==> config.mk <==
export PLATFORM = ihp-sg13g2
export DESIGN_NAME = serial_deserializer_8
export DESIGN_NICKNAME = d
export VERILOG_FILES = /design/src/rtl/serial_deser_pkg.sv /design/src/rtl/deser_out_holder.sv /design/src/rtl/serial_deserializer_8.sv
export SDC_FILE = /design/constraint.sdc
export NUM_CORES = 1
export LEC_CHECK = 0
export ABC_AREA = 0
export BUFFER_PORTS_ARGS = -buffer_cell sg13g2_buf_2
export CORE_MARGIN = 18
export CORE_UTILIZATION = 55
export DETAILED_ROUTE_END_ITERATION = 6
export PLACE_DENSITY_LB_ADDON = 0.3
export SLEW_MARGIN = 20
export SYNTH_ARGS = -nofsm -noshare
export SYNTH_HDL_FRONTEND = slang
export SYNTH_SLANG_ARGS = --single-unit
==> constraint.sdc <==
create_clock -name clk -period 2.35 [get_ports clk]
set_input_delay 0.235 -clock clk [delete_from_list [all_inputs] [get_ports clk]]
set_output_delay 0.235 -clock clk [all_outputs]
set_load 0.05 [all_outputs]
==> src/rtl/serial_deser_pkg.sv <==
// Shared types and constants for the serial deserializer.
// The PARITY state is reachable only when SERIAL_DESER_PARITY_EN is defined.
package serial_deser_pkg;

    localparam int DEFAULT_DATA_W = 8;

    localparam logic DIR_RIGHT = 1'b0;
    localparam logic DIR_LEFT  = 1'b1;

    typedef enum logic [1:0] {
        IDLE   = 2'd0,
        SHIFT  = 2'd1,
        PARITY = 2'd2
    } state_e;

endpackage

==> src/rtl/deser_out_holder.sv <==
// One-entry output register for the deserializer.
// Rules: load on completion, release on accept, drop with a sticky overrun.
module deser_out_holder
    import serial_deser_pkg::*;
#(
    parameter int DATA_W = DEFAULT_DATA_W
) (
    input  logic              clk,
    input  logic              clr,
    input  logic              done,
    input  logic [DATA_W-1:0] done_word,
    input  logic              done_perr,
    input  logic              q_ready,
    input  logic              ovr_clr,
    output logic [DATA_W-1:0] q,
    output logic              q_valid,
    output logic              parity_err,
    output logic              overrun
);

    logic [DATA_W-1:0] q_word_q, q_word_d;
    logic              q_valid_q, q_valid_d;
    logic              parity_err_q, parity_err_d;
    logic              overrun_q, overrun_d;

    always_comb begin
        q_word_d     = q_word_q;
        q_valid_d    = q_valid_q;
        parity_err_d = parity_err_q;
        overrun_d    = overrun_q;
        if (ovr_clr) begin
            overrun_d = 1'b0;
        end
        // A same-edge drop overrides ovr_clr so no lost word goes unreported.
        if (done) begin
            if (!q_valid_q || q_ready) begin
                q_word_d     = done_word;
                parity_err_d = done_perr;
                q_valid_d    = 1'b1;
            end else begin
                overrun_d = 1'b1;
            end
        end else if (q_valid_q && q_ready) begin
            q_valid_d = 1'b0;
        end
    end

    always_ff @(posedge clk or negedge clr) begin
        if (!clr) begin
            q_word_q     <= '0;
            q_valid_q    <= 1'b0;
            parity_err_q <= 1'b0;
            overrun_q    <= 1'b0;
        end else begin
            q_word_q     <= q_word_d;
            q_valid_q    <= q_valid_d;
            parity_err_q <= parity_err_d;
            overrun_q    <= overrun_d;
        end
    end

    assign q          = q_word_q;
    assign q_valid    = q_valid_q;
    assign parity_err = parity_err_q;
    assign overrun    = overrun_q;

endmodule

==> src/rtl/serial_deserializer_8.sv <==
// Serial-to-parallel receiver: frame FSM, bit counter and shift register.
// Define SERIAL_DESER_PARITY_EN to add a trailing even-parity bit per frame.
module serial_deserializer_8
    import serial_deser_pkg::*;
#(
    parameter int DATA_W = DEFAULT_DATA_W
) (
    input  logic              clk,
    input  logic              clr,
    input  logic              sin,
    input  logic              sin_en,
    input  logic              sof,
    input  logic              dir,
    output logic [DATA_W-1:0] q,
    output logic              q_valid,
    input  logic              q_ready,
    output logic              busy,
    output logic              overrun,
    input  logic              ovr_clr,
    output logic              parity_err
);

    localparam int CNT_W = $clog2(DATA_W + 1);

    state_e            state_q, state_d;
    logic [CNT_W-1:0]  cnt_q, cnt_d;
    logic [DATA_W-1:0] sreg_q, sreg_d;
    logic              dir_q, dir_d;
    logic              last_bit;
    logic              done;
    logic [DATA_W-1:0] done_word;
    logic              done_perr;

    function automatic logic [DATA_W-1:0] shift_in(input logic [DATA_W-1:0] s,
                                                   input logic d, input logic b);
        return (d == DIR_LEFT) ? {s[DATA_W-2:0], b} : {b, s[DATA_W-1:1]};
    endfunction

    assign last_bit = (cnt_q == CNT_W'(DATA_W - 1));

    always_ff @(posedge clk or negedge clr) begin
        if (!clr) begin
            state_q <= IDLE;
        end else begin
            state_q <= state_d;
        end
    end

    // sof always restarts a frame, whatever state we are in.
    always_comb begin
        state_d = state_q;
        if (sin_en) begin
            if (sof) begin
                state_d = SHIFT;
            end else begin
                case (state_q)
`ifdef SERIAL_DESER_PARITY_EN
                    SHIFT:   if (last_bit) state_d = PARITY;
                    PARITY:  state_d = IDLE;
`else
                    SHIFT:   if (last_bit) state_d = IDLE;
`endif
                    default: state_d = state_q;
                endcase
            end
        end
    end

    always_comb begin
        busy      = (state_q != IDLE);
        done      = 1'b0;
        done_word = shift_in(sreg_q, dir_q, sin);
        done_perr = 1'b0;
`ifdef SERIAL_DESER_PARITY_EN
        // The parity bit is checked but never shifted into the word.
        if (sin_en && !sof && (state_q == PARITY)) begin
            done      = 1'b1;
            done_word = sreg_q;
            done_perr = (^sreg_q) ^ sin;
        end
`else
        if (sin_en && !sof && (state_q == SHIFT) && last_bit) begin
            done = 1'b1;
        end
`endif
    end

    always_comb begin
        cnt_d  = cnt_q;
        sreg_d = sreg_q;
        dir_d  = dir_q;
        if (sin_en) begin
            if (sof) begin
                sreg_d = shift_in(sreg_q, dir, sin);
                dir_d  = dir;
                cnt_d  = CNT_W'(1);
            end else if (state_q == SHIFT) begin
                sreg_d = shift_in(sreg_q, dir_q, sin);
                cnt_d  = cnt_q + CNT_W'(1);
            end
        end
    end

    always_ff @(posedge clk or negedge clr) begin
        if (!clr) begin
            cnt_q <= '0;
            dir_q <= DIR_RIGHT;
        end else begin
            cnt_q <= cnt_d;
            dir_q <= dir_d;
        end
    end

    // Stale contents are harmless: a full frame overwrites every bit.
    always_ff @(posedge clk) begin
        sreg_q <= sreg_d;
    end

    deser_out_holder #(.DATA_W(DATA_W)) u_holder (
        .clk        (clk),
        .clr        (clr),
        .done       (done),
        .done_word  (done_word),
        .done_perr  (done_perr),
        .q_ready    (q_ready),
        .ovr_clr    (ovr_clr),
        .q          (q),
        .q_valid    (q_valid),
        .parity_err (parity_err),
        .overrun    (overrun)
    );

endmodule

==> impl_summary.txt, run 1 <==
----------------------------------------------------
[Finish]
  Multi-input gate area in the final layout ... 1000 sq um
  Most frequent cells in the layout ... 26 x sg13g2_mux2_1, 24 x sg13g2_dfrbpq_1, 23 x sg13g2_buf_2, 14 x sg13g2_o21ai_1, 13 x sg13g2_a22oi_1
  Fillers ... 187
  Net count, final ... 158
  Syn-to-layout area delta ... 11.3%
  Area of all sequential standard cells ... 1180 sq um
  # diodes ... 0
  Most frequent standard cell in the layout excluding fill and tap cells ... sg13g2_mux2_1
  Fraction of layout instances using a drive strength above 1 ... 16.2%

[Detailed routing]
  Count of antenna-violating nets left after detailed routing ... 0
  Total Wirelength ... 3640 microns
  Count of TritonRoute iterations in the first routing pass ... 4
  Routed via count ... 948
  Drc violations ... 0
  DR vias/cell ... 6.41
  Wire length per cell after detailed routing ... 24.6 microns
  Iteration-0 DRC Markers ... 87

[Setup path]
  FF-to-FF Start ... cnt_q[0]
  Capture point of the worst path ... u_holder.q[7]
  Crit. End Element ... flop
  Biggest fanout along the worst timing path ... 8
  Setup slack of the most critical reg-to-reg path ... 1.15 ns
  Reg-to-Reg End ... u_holder.q[7]
  Worst Reg2Reg Path Length in Cells ... 3
  Required time reported for the critical path endpoint ... 2.43 ns
  Slowest Stage Delay on Critical Path ... 0.39 ns
  Critical path data arrival time ... 1.28 ns
  Kind of start point of the critical path ... flop
  Ordered list of cells on the worst path ... nand3_1 > nor4_2 > mux2_1
  Crit path max-delay cell type ... sg13g2_nor4_2
  Path type of the worst setup path ... reg -> reg
  Launching instance or port of the critical path ... cnt_q[0]

[Status]
  Run status ... complete, no violations

[Timing]
  RSZ-0062 raised after global routing ... no
  Setup TNS ... 0 ns
  Hold Worst Slack ... 0.209 ns
  Total count of hold-check failures in the final report ... 0
  Total of endpoints with negative setup slack in the final report ... 0
  Min cycle time layout ... 1.20 ns
  Final worst clock skew ... 0.00554 ns
  Post-route clock period utilization ... 50.9%
  Achievable frequency ... 837 MHz
  Transition at the pin with the smallest max-transition slack ... 0.433 ns
  Max-fanout violation count ... 0
  Relative slew margins ... 82.7%
  Pins Over Slew Limit ... 0

[Floorplanning]
  Tapcells ... 0
  Floorplan core area ... 3860 sq um
  Initial standard-cell utilization of the core ... 59.0%
  Chip width ... 100 microns
  Height of the die ... 100 microns
  Cell row count ... 16
  Die Area ... 10100 sq um
  Top Ports ... 20

[CTS]
  Root buffer cell ... sg13g2_buf_2
  Clk Latency, worst-skew pair ... 0.20 ns
  CTS resizes ... 0
  Sink count of the clock tree ... 24
  Maximum level of the CTS H-tree ... 2
  Hold_buf cts ... 0
  Clock transition at the registers of the reported paths ... 0.07 ns
  Total setup buffers inserted after CTS ... 0
  Number of buffers between clock root and the deepest sink ... 2
  Number of clock buffers inserted by TritonCTS ... 5
  TritonCTS clock tree ... built

[Synth]
  Sequential-to-total area share from yosys stat ... 51.6%
  Syn Inst Count ... 116
  Yosys Warn Count ... 1
  Flip-flop and latch count after synthesis ... 24
  Synth Cell Area ... 2280 sq um
  Dominant cell type by area after synthesis ... sg13g2_dfrbpq_1
  Synth area leaders ... sg13g2_dfrbpq_1 52%, sg13g2_mux2_1 21%, sg13g2_a22oi_1 6.2%, sg13g2_o21ai_1 5.6%, sg13g2_buf_1 1.9%
  Post-synthesis average cell area ... 19.6 sq um
  Primary flip-flop cell chosen by synthesis mapping ... sg13g2_dfrbpq_1
  Share of the synthesized area in the top cell type ... 51.6%
  Unique masters post-synth ... 22

[Power and ir drop]
  Power density cells ... 414 nW/um^2
  IR Drop Worst-Case VDD ... 1.89 mV
  Total Power Consumption ... 1.05 mW
  Pleak ... 96.0 nW

[Global route]
  Grt ovf ... 0
  Antenna violations before repair ... 0
  Wire length of the first global-routing pass ... 5880 microns
  Gr usage total ... 5.53%
  Largest net degree at the start of global routing ... 9
  Vias in the first global route ... 1007

[Min path]
  Type of the tightest min-delay check ... in -> async

[Place]
  HPWL after DPL ... 2890 microns
  Weighted congestion at the end of routability-driven global placement ... 0.454
  Number of buffers inserted by port buffering ... 18

[Run]
  Max Cap Violations ... 0

----------------------------------------------------
==> cell type report <==
type / count / share of cell area [%]
clock buffers: 5 / 1.79
inverters: 3 / 0.644
multi-input cells: 80 / 39.6
flip-flops and latches: 24 / 46.4
tie cells: 9 / 2.58
repair buffers: 27 / 9.02
==> per-layer routing <==
metal | global-route usage, % | wire, microns
Metal3 | 8.93 | 1730
Metal4 | 0 | 79
Metal2 | 13.8 | 1830
Metal5 | 0 | 0
==> power by group <==
part,internal (mW),switching (mW)
Combinational,0.102,0.117
Sequential,0.653,0.0557
Clock,0.0426,0.0775
Total,0.798,0.250
==> state kept, by name, indices dropped and copies added (netlist names) <==
| signal | cells |
|---|---|
| u_holder.overrun | 1 |
| sreg_q | 8 |
| u_holder.q_valid | 1 |
| dir_q | 1 |
| cnt_q | 4 |
| state_q | 1 |
| u_holder.q | 8 |
==> logic make-up (layout without fill, tap and decap cells) <==
kind of cell           Yosys count  after routing  synth area share (%)
other                            2              9                 0.638
and+or+nand+nor                 24             24                  10.0
buffers and inverters           10             35                  3.67
DFF                             24             24                  51.6
muxes                           26             26                  20.7
AOI/OAI and AO/OA               30             30                  13.3
==> worst max-delay path, delay by kind of cell (launching register included) <==
family | cells | cell delay [ns]
multiplexers | 1 | 0.25
AND/OR/NAND/NOR | 2 | 0.58
flip-flops | 1 | 0.26
==> synth_stat cells, drive strengths merged (2+ instances only) <==
library cell / number
dfrbpq: 24
nor2b: 3
nor3: 3
nand2: 6
o21ai: 14
and2: 3
inv: 3
a22oi: 13
nand2b: 2
mux2: 26
nand3: 2
a21o: 2
buf: 7
==> per-stage QoR <==
stage | instances | instance area (sq um) | util [%] | setup slack [ns]
floorplan | 123 | 2330 | - | 1.06
global placement | 143 | 2490 | 64.5 | 1.11
detailed placement | 143 | 2490 | 64.5 | 1.07
CTS | 148 | 2530 | 65.6 | 1.15
global route | 148 | 2530 | 65.6 | 1.05
finish | 148 | 2530 | 65.6 | 1.15
==> how the worst min path moves through the flow <==
stage	start	to	slack (ns)	cells after the start
2_1_floorplan	sreg_q[0]	sreg_q[0]	0.27	2
3_5_place_dp	sreg_q[0]	sreg_q[0]	0.31	2
4_1_cts	clr	u_holder.q[1]	0.20	1
6_report	clr	u_holder.q[1]	0.21	1
3_3_place_gp	sreg_q[0]	sreg_q[0]	0.31	2
5_1_grt	clr	u_holder.q[1]	0.18	1
(Power assumes the default switching activity.)
==> run 2: changes to the inputs <==
--- a/config.mk
+++ b/config.mk
@@ -8,7 +8,7 @@
 export ABC_AREA = 0
 export BUFFER_PORTS_ARGS = -buffer_cell sg13g2_buf_2
 export CORE_MARGIN = 18
-export CORE_UTILIZATION = 55
+export CORE_UTILIZATION = 51
 export DETAILED_ROUTE_END_ITERATION = 6
 export PLACE_DENSITY_LB_ADDON = 0.3
 export SLEW_MARGIN = 20
==> constraint.sdc (replaced) <==
create_clock -name clk -period 1 [get_ports clk]
set_input_delay 0.1 -clock clk [delete_from_list [all_inputs] [get_ports clk]]
set_output_delay 0.1 -clock clk [all_outputs]
set_load 0.05 [all_outputs]
==> run 2 against run 1 <==
Final area rose by 3.0%. Utilization down 4.3 points. Critical endpoint is now u_holder.q[5]. Cell count increased by 4.7%. Global-route usage fell by 0.31 points. Largest cell class unchanged. Highest routed layer unchanged. Sequential cell count stayed put.
==> impl_summary.txt, run 2 (synthesized netlist as in run 1, its figures left out) <==
----------------------------------------------------
[Place]
  HPWL after DPL ... 2800 microns (-3.2%)
  Weighted congestion at the end of routability-driven global placement ... 0.504 (+11%)
  Post-placement worst setup slack ... 0.0359 ns (-1.04 ns)
  Number of buffers inserted by port buffering ... 18 (unchanged)

[Timing]
  Post-route clock period utilization ... 94.4% (+44 points)
  Final worst clock skew ... 0.0131 ns (+0.00757 ns)
  Setup TNS ... 0 ns (unchanged)
  Transition at the pin with the smallest max-transition slack ... 0.205 ns (-0.228 ns)
  Achievable frequency ... 1060 MHz (+27%)
  Total count of hold-check failures in the final report ... 0 (unchanged)
  Max-fanout violation count ... 0 (unchanged)
  Hold Worst Slack ... 0.0705 ns (-0.139 ns)
  Pins Over Slew Limit ... 0 (unchanged)
  Relative slew margins ... 91.8% (+9.1 points)
  Min cycle time layout ... 0.944 ns (-0.251 ns)
  Post-route worst setup slack ... 0.0558 ns (-1.10 ns)
  Total of endpoints with negative setup slack in the final report ... 0 (unchanged)

[Setup path]
  Required time reported for the critical path endpoint ... 1.09 ns (-1.34 ns)
  Setup slack of the most critical reg-to-reg path ... 0.06 ns (-1.10 ns)
  Crit. End Element ... flop
  Path type of the worst setup path ... reg -> reg
  Biggest fanout along the worst timing path ... 8 (unchanged)
  Slowest Stage Delay on Critical Path ... 0.23 ns (-0.16 ns)
  Worst Reg2Reg Path Length in Cells ... 4 (+1)
  Critical path data arrival time ... 1.03 ns (-0.25 ns)
  Logic depth of the worst path, buffers included ... 4 (+1)
  Reg-to-Reg End ... u_holder.q[5]
  Ordered list of cells on the worst path ... nand3_1 > nor4_2 > buf_8 > mux2_1
  Worst path bufs/invs ... 1 (+1)
  Kind of start point of the critical path ... flop
  FF-to-FF Start ... cnt_q[2]
  Crit path max-delay cell type ... sg13g2_dfrbpq_1
  Worst path top cell family by delay ... simple AND/OR/NAND/NOR gates

[CTS]
  Number of buffers between clock root and the deepest sink ... 2 (unchanged)
  TritonCTS clock tree ... built
  Total setup buffers inserted after CTS ... 0 (unchanged)
  Number of clock buffers inserted by TritonCTS ... 5 (unchanged)
  Clk Latency, worst-skew pair ... 0.21 ns (about the same)
  Maximum level of the CTS H-tree ... 2 (unchanged)
  Root buffer cell ... sg13g2_buf_2
  Clock transition at the registers of the reported paths ... 0.06 ns (about the same)
  Sink count of the clock tree ... 24 (unchanged)

[Floorplanning]
  Tapcells ... 0 (unchanged)
  Cell row count ... 17 (+1)
  Floorplan core area ... 4260 sq um (+10%)
  Die Area ... 10600 sq um (+5.0%)
  Chip width ... 103 microns (+2.5%)
  Top Ports ... 20 (unchanged)
  Initial standard-cell utilization of the core ... 53.5% (-5.5 points)
  Height of the die ... 103 microns (+2.5%)

[Power and ir drop]
  Internal power contribution ... 1.92 mW (+140%)
  Switching Fraction ... 23.8% (-0.042 points)
  Pleak ... 117 nW (+22%)
  Sequential fraction of design power ... 65.7% (-1.9 points)
  Relative contribution of combinational cells to total power ... 21.1% (+0.2 points)
  IR Drop Worst-Case VDD ... 4.99 mV (+160%)
  Switch Pwr ... 0.599 mW (+140%)
  Power density cells ... 964 nW/um^2 (+130%)
  Clock power frac ... 13.2% (+1.7 points)

[Global route]
  Antenna violations before repair ... 0 (unchanged)
  Gr usage total ... 5.22% (-0.31 points)
  Vias in the first global route ... 1020 (+1.3%)
  Grt ovf ... 0 (unchanged)
  Largest net degree at the start of global routing ... 9 (unchanged)
  Wire length of the first global-routing pass ... 6040 microns (+2.8%)

[Detailed routing]
  DR vias/cell ... 6.09 (-4.9%)
  Routed Metal4 length ... 45 microns (-43%)
  Routed via count ... 944 (-0.42%)
  Total Wirelength ... 3570 microns (-2.1%)
  Count of antenna-violating nets left after detailed routing ... 0 (unchanged)
  Total length of routed Metal3 wires ... 1610 microns (-6.8%)
  Sum of routed wire segments on Metal2 ... 1910 microns (+4.3%)
  Iteration-0 DRC Markers ... 102 (+17%)
  Drc violations ... 0 (unchanged)
  Wire length per cell after detailed routing ... 23.0 microns (-6.5%)
  Count of TritonRoute iterations in the first routing pass ... 4 (unchanged)

[Finish]
  Fraction of layout instances using a drive strength above 1 ... 18.7% (+2.5 points)
  # diodes ... 0 (unchanged)
  Finished Core Util ... 61.3% (-4.3 points)
  Most frequent cells in the layout ... 26 x sg13g2_mux2_1, 25 x sg13g2_buf_2, 23 x sg13g2_dfrbpq_1, 14 x sg13g2_o21ai_1
  Most frequent standard cell in the layout excluding fill and tap cells ... sg13g2_mux2_1
  Net count, final ... 162 (+2.5%)
  Fillers ... 216 (+16%)
  Syn-to-layout area delta ... 14.7%

[Status]
  Run status ... complete, no violations

[Run]
  Max Cap Violations ... 0 (unchanged)

[Min path]
  Type of the tightest min-delay check ... in -> async

----------------------------------------------------
==> run 2: changes by cell type in the layout (fill, tap and decap cells not counted) <==
cell,previous run,this run
sg13g2_dfrbpq_1,24,23
sg13g2_buf_2,23,25
sg13g2_buf_1,9,13
sg13g2_buf_8,0,1
sg13g2_dfrbpq_2,0,1
sg13g2_nor2b_1,3,2
sg13g2_nor2b_2,0,1
==> run 2: how the worst max path moves through the flow <==
stage | startpoint | endpoint | slack (ns)
after floorplan | state_q[0] | u_holder.q[0] | -0.13
after global placement | cnt_q[2] | u_holder.q[6] | 0.09
final | cnt_q[2] | u_holder.q[5] | 0.06
after CTS | cnt_q[2] | u_holder.q[5] | 0.01
after global routing | cnt_q[2] | u_holder.q[5] | -0.001
after detailed placement | cnt_q[2] | u_holder.q[5] | 0.04
==> run 2: worst reg2reg max path, stage delays in order (launching register included) <==
cell	delay, ns
sg13g2_dfrbpq_1	0.23
sg13g2_nand3_1	0.14
sg13g2_nor4_2	0.17
sg13g2_buf_8	0.13
sg13g2_mux2_1	0.16
==> run 2: layer usage <==
| metal | vias to the layer above | share of wire (%) | GRT usage [%] |
|---|---|---|---|
| Metal4 | 0 | 1.3 | 0 |
| Metal2 | 425 | 54 | 13.4 |
| Metal3 | 12 | 45 | 8.15 |
| Metal1 | 507 | - | - |
| Metal5 | - | 0 | 0 |
==> run 2: power by group through the flow <==
stage / registers, mW / clock network (mW) / logic, mW
2_1_floorplan: 1.74 / 0 / 0.313
3_3_place_gp: 1.67 / 0 / 0.516
3_5_place_dp: 1.68 / 0 / 0.528
4_1_cts: 1.65 / 0.347 / 0.529
5_1_grt: 1.67 / 0.383 / 0.583
6_report: 1.65 / 0.333 / 0.531
==> run 2: area by class of cell <==
| type | instances | area, sq um | share of cell area [%] |
|---|---|---|---|
| Clock buffer | 8 | 67.1 | 2.57 |
| Inverter | 3 | 16.3 | 0.625 |
| Multi-Input combinational cell | 80 | 1010 | 38.6 |
| Sequential cell | 24 | 1180 | 45.1 |
| Tie cell | 9 | 65.3 | 2.50 |
| Timing Repair Buffer | 31 | 278 | 10.6 |
==> run 2: timing repair <==
| action | 4_1_cts | 5_1_grt |
|---|---|---|
| endpoints found under the setup margin | 0 | 9 |
| hold buffers | 0 | 0 |
| resized for setup | 0 | 3 |
==> run 2: metrics by stage <==
step / power [mW] / cells / cell area (sq um)
after floorplan: 2.05 / 123 / 2330
after global placement: 2.19 / 147 / 2530
after detailed placement: 2.20 / 147 / 2530
after CTS: 2.53 / 155 / 2590
after global routing: 2.64 / 155 / 2610
final: 2.52 / 155 / 2610
==> run 3: changes to the inputs <==
--- a/config.mk
+++ b/config.mk
@@ -10,7 +10,7 @@
 export CORE_MARGIN = 18
 export CORE_UTILIZATION = 51
 export DETAILED_ROUTE_END_ITERATION = 6
-export PLACE_DENSITY_LB_ADDON = 0.3
+export PLACE_DENSITY = 0.81
 export SLEW_MARGIN = 20
 export SYNTH_ARGS = -nofsm -noshare
 export SYNTH_HDL_FRONTEND = slang
==> run 3 against run 2 <==
Worst setup slack worse by 0.0029 ns. Via count grew 5.7%. Clock-buffer cell count did not move. Final area rose by 0.56%. First-iteration DRC count increased by 37%. Largest power group unchanged. Highest routed layer unchanged.
==> impl_summary.txt, run 3 (synthesized netlist as in run 1, its figures left out) <==
----------------------------------------------------
[Setup path]
  Crit. End Element ... flop
  Path type of the worst setup path ... reg -> reg
  Kind of start point of the critical path ... flop
  Critical path data arrival time ... 1.03 ns (about the same)
  Biggest fanout along the worst timing path ... 8 (unchanged)
  Required time reported for the critical path endpoint ... 1.08 ns (about the same)

[CTS]
  Clock transition at the registers of the reported paths ... 0.07 ns (about the same)
  Sink count of the clock tree ... 24 (unchanged)
  Maximum level of the CTS H-tree ... 2 (unchanged)
  Number of clock buffers inserted by TritonCTS ... 5 (unchanged)
  Root buffer cell ... sg13g2_buf_2
  Number of buffers between clock root and the deepest sink ... 2 (unchanged)
  Clk Latency, worst-skew pair ... 0.21 ns (about the same)
  TritonCTS clock tree ... built

[Detailed routing]
  DR vias/cell ... 6.36 (+4.4%)
  Count of antenna-violating nets left after detailed routing ... 0 (unchanged)
  Count of TritonRoute iterations in the first routing pass ... 4 (unchanged)
  Iteration-0 DRC Markers ... 140 (+37%)
  Wire length per cell after detailed routing ... 25.8 microns (+12%)
  Drc violations ... 0 (unchanged)
  Routed via count ... 998 (+5.7%)
  Total Wirelength ... 4060 microns (+14%)

[Global route]
  Vias in the first global route ... 970 (-4.9%)
  Largest net degree at the start of global routing ... 9 (unchanged)
  Antenna violations before repair ... 0 (unchanged)
  Gr usage total ... 5.72% (+0.50 points)
  Wire length of the first global-routing pass ... 6490 microns (+7.4%)
  Grt ovf ... 0 (unchanged)

[Finish]
  Multi-input gate area in the final layout ... 1010 sq um (unchanged)
  Fillers ... 214 (-0.93%)
  Most frequent standard cell in the layout excluding fill and tap cells ... sg13g2_mux2_1
  Area of all sequential standard cells ... 1180 sq um (unchanged)
  Fraction of layout instances using a drive strength above 1 ... 18.5% (-0.24 points)
  Net count, final ... 164 (+1.2%)
  Syn-to-layout area delta ... 15.3%
  # diodes ... 0 (unchanged)
  Most frequent cells in the layout ... 26 x sg13g2_mux2_1, 25 x sg13g2_buf_2, 23 x sg13g2_dfrbpq_1, 15 x sg13g2_buf_1, 14 x sg13g2_o21ai_1

[Place]
  Number of buffers inserted by port buffering ... 18 (unchanged)
  HPWL after DPL ... 3150 microns (+13%)
  Weighted congestion at the end of routability-driven global placement ... 0.486 (-3.5%)

[Timing]
  Total of endpoints with negative setup slack in the final report ... 0 (unchanged)
  Achievable frequency ... 1060 MHz (-0.31%)
  Post-route clock period utilization ... 94.7% (+0.29 points)
  Pins Over Slew Limit ... 0 (unchanged)
  Transition at the pin with the smallest max-transition slack ... 0.223 ns (+0.0172 ns)
  RSZ-0062 raised after global routing ... no
  Total count of hold-check failures in the final report ... 0 (unchanged)
  Relative slew margins ... 91.1% (-0.69 points)
  Min cycle time layout ... 0.947 ns (+0.00292 ns)
  Final worst clock skew ... 0.0121 ns (-0.00103 ns)
  Setup TNS ... 0 ns (unchanged)
  Max-fanout violation count ... 0 (unchanged)

[Power and ir drop]
  IR Drop Worst-Case VDD ... 4.23 mV (-15%)
  Power density cells ... 965 nW/um^2 (+0.20%)
  Total Power Consumption ... 2.53 mW (+0.75%)
  Pleak ... 117 nW (+0.19%)

[Floorplanning]
  Chip width ... 103 microns (unchanged)
  Height of the die ... 103 microns (unchanged)
  Die Area ... 10600 sq um (unchanged)
  Floorplan core area ... 4260 sq um (unchanged)
  Tapcells ... 0 (unchanged)
  Top Ports ... 20 (unchanged)
  Cell row count ... 17 (unchanged)
  Initial standard-cell utilization of the core ... 53.5% (unchanged)

[Status]
  Run status ... complete, no violations

[Min path]
  Type of the tightest min-delay check ... in -> async

[Run]
  Max Cap Violations ... 0 (unchanged)

----------------------------------------------------
[run 3: changes by cell type in the layout (fill, tap and decap cells not counted)]
cell          delta
sg13g2_buf_1     +2
[run 3: path summary, 6_finish.rpt]
| path | startpoint | to | slack (ns) | cells after the start |
|---|---|---|---|---|
| worst max-delay path | state_q[0] | u_holder.q[3] | 0.05 | 4 |
| worst min-delay path | clr | u_holder.q_valid | 0.07 | 1 |
| worst max register to register | state_q[0] | u_holder.q[3] | 0.05 | 4 |
| worst min register to register | sreg_q[0] | sreg_q[0] | 0.32 | 2 |
| max in group asynchronous | clr | cnt_q[3] | 0.65 | 2 |
| min in group clk | ovr_clr | u_holder.overrun | 0.11 | 3 |
[run 3: layout make-up]
cell class | count | share of cell area (%)
Multi-Input combinational cell | 80 | 38.4
Sequential cell | 24 | 44.9
Tie cell | 9 | 2.49
Clock buffer | 8 | 2.56
Timing Repair Buffer | 33 | 11.1
Inverter | 3 | 0.622
[run 3: report_power, final]
group,internal (mW),switching [mW]
sequential,1.53,0.125
combinational,0.250,0.296
clock,0.133,0.195
[run 3: per-layer routing]
metal / vias up / global-route usage, % / wire, microns
Metal1: 516 / - / -
Metal2: 449 / 17.1 / 2300
Metal3: 33 / 7.16 / 1580
Metal4: 0 / 0 / 178
Metal5: - / 0 / 0
[run 3: worst max-delay path, stage by stage, from the launching register on]
cell	delay (ns)
sg13g2_dfrbpq_2	0.20
sg13g2_nand3b_1	0.15
sg13g2_nor4_2	0.18
sg13g2_buf_8	0.13
sg13g2_mux2_1	0.16
[run 3: through the flow]
stage / area (sq um) / hold WS, ns / std cells / setup slack (ns) / util [%]
2_1_floorplan: 2330 / 0.197 / 123 / -0.132 / -
3_3_place_gp: 2520 / 0.275 / 146 / 0.0685 / 59.2
3_5_place_dp: 2520 / 0.278 / 146 / 0.0178 / 59.2
4_1_cts: 2590 / 0.0645 / 154 / 0.0133 / 60.9
5_1_grt: 2630 / 0.0505 / 157 / 0.00302 / 61.7
6_report: 2630 / 0.0735 / 157 / 0.0529 / 61.7
[run 3: what timing repair did]
item	in CTS	in global routing
resized for setup	1	2
gates cloned	0	0
hold buffers	0	0
setup buffers	0	3
setup endpoints to repair	3	9
pin swaps	0	3
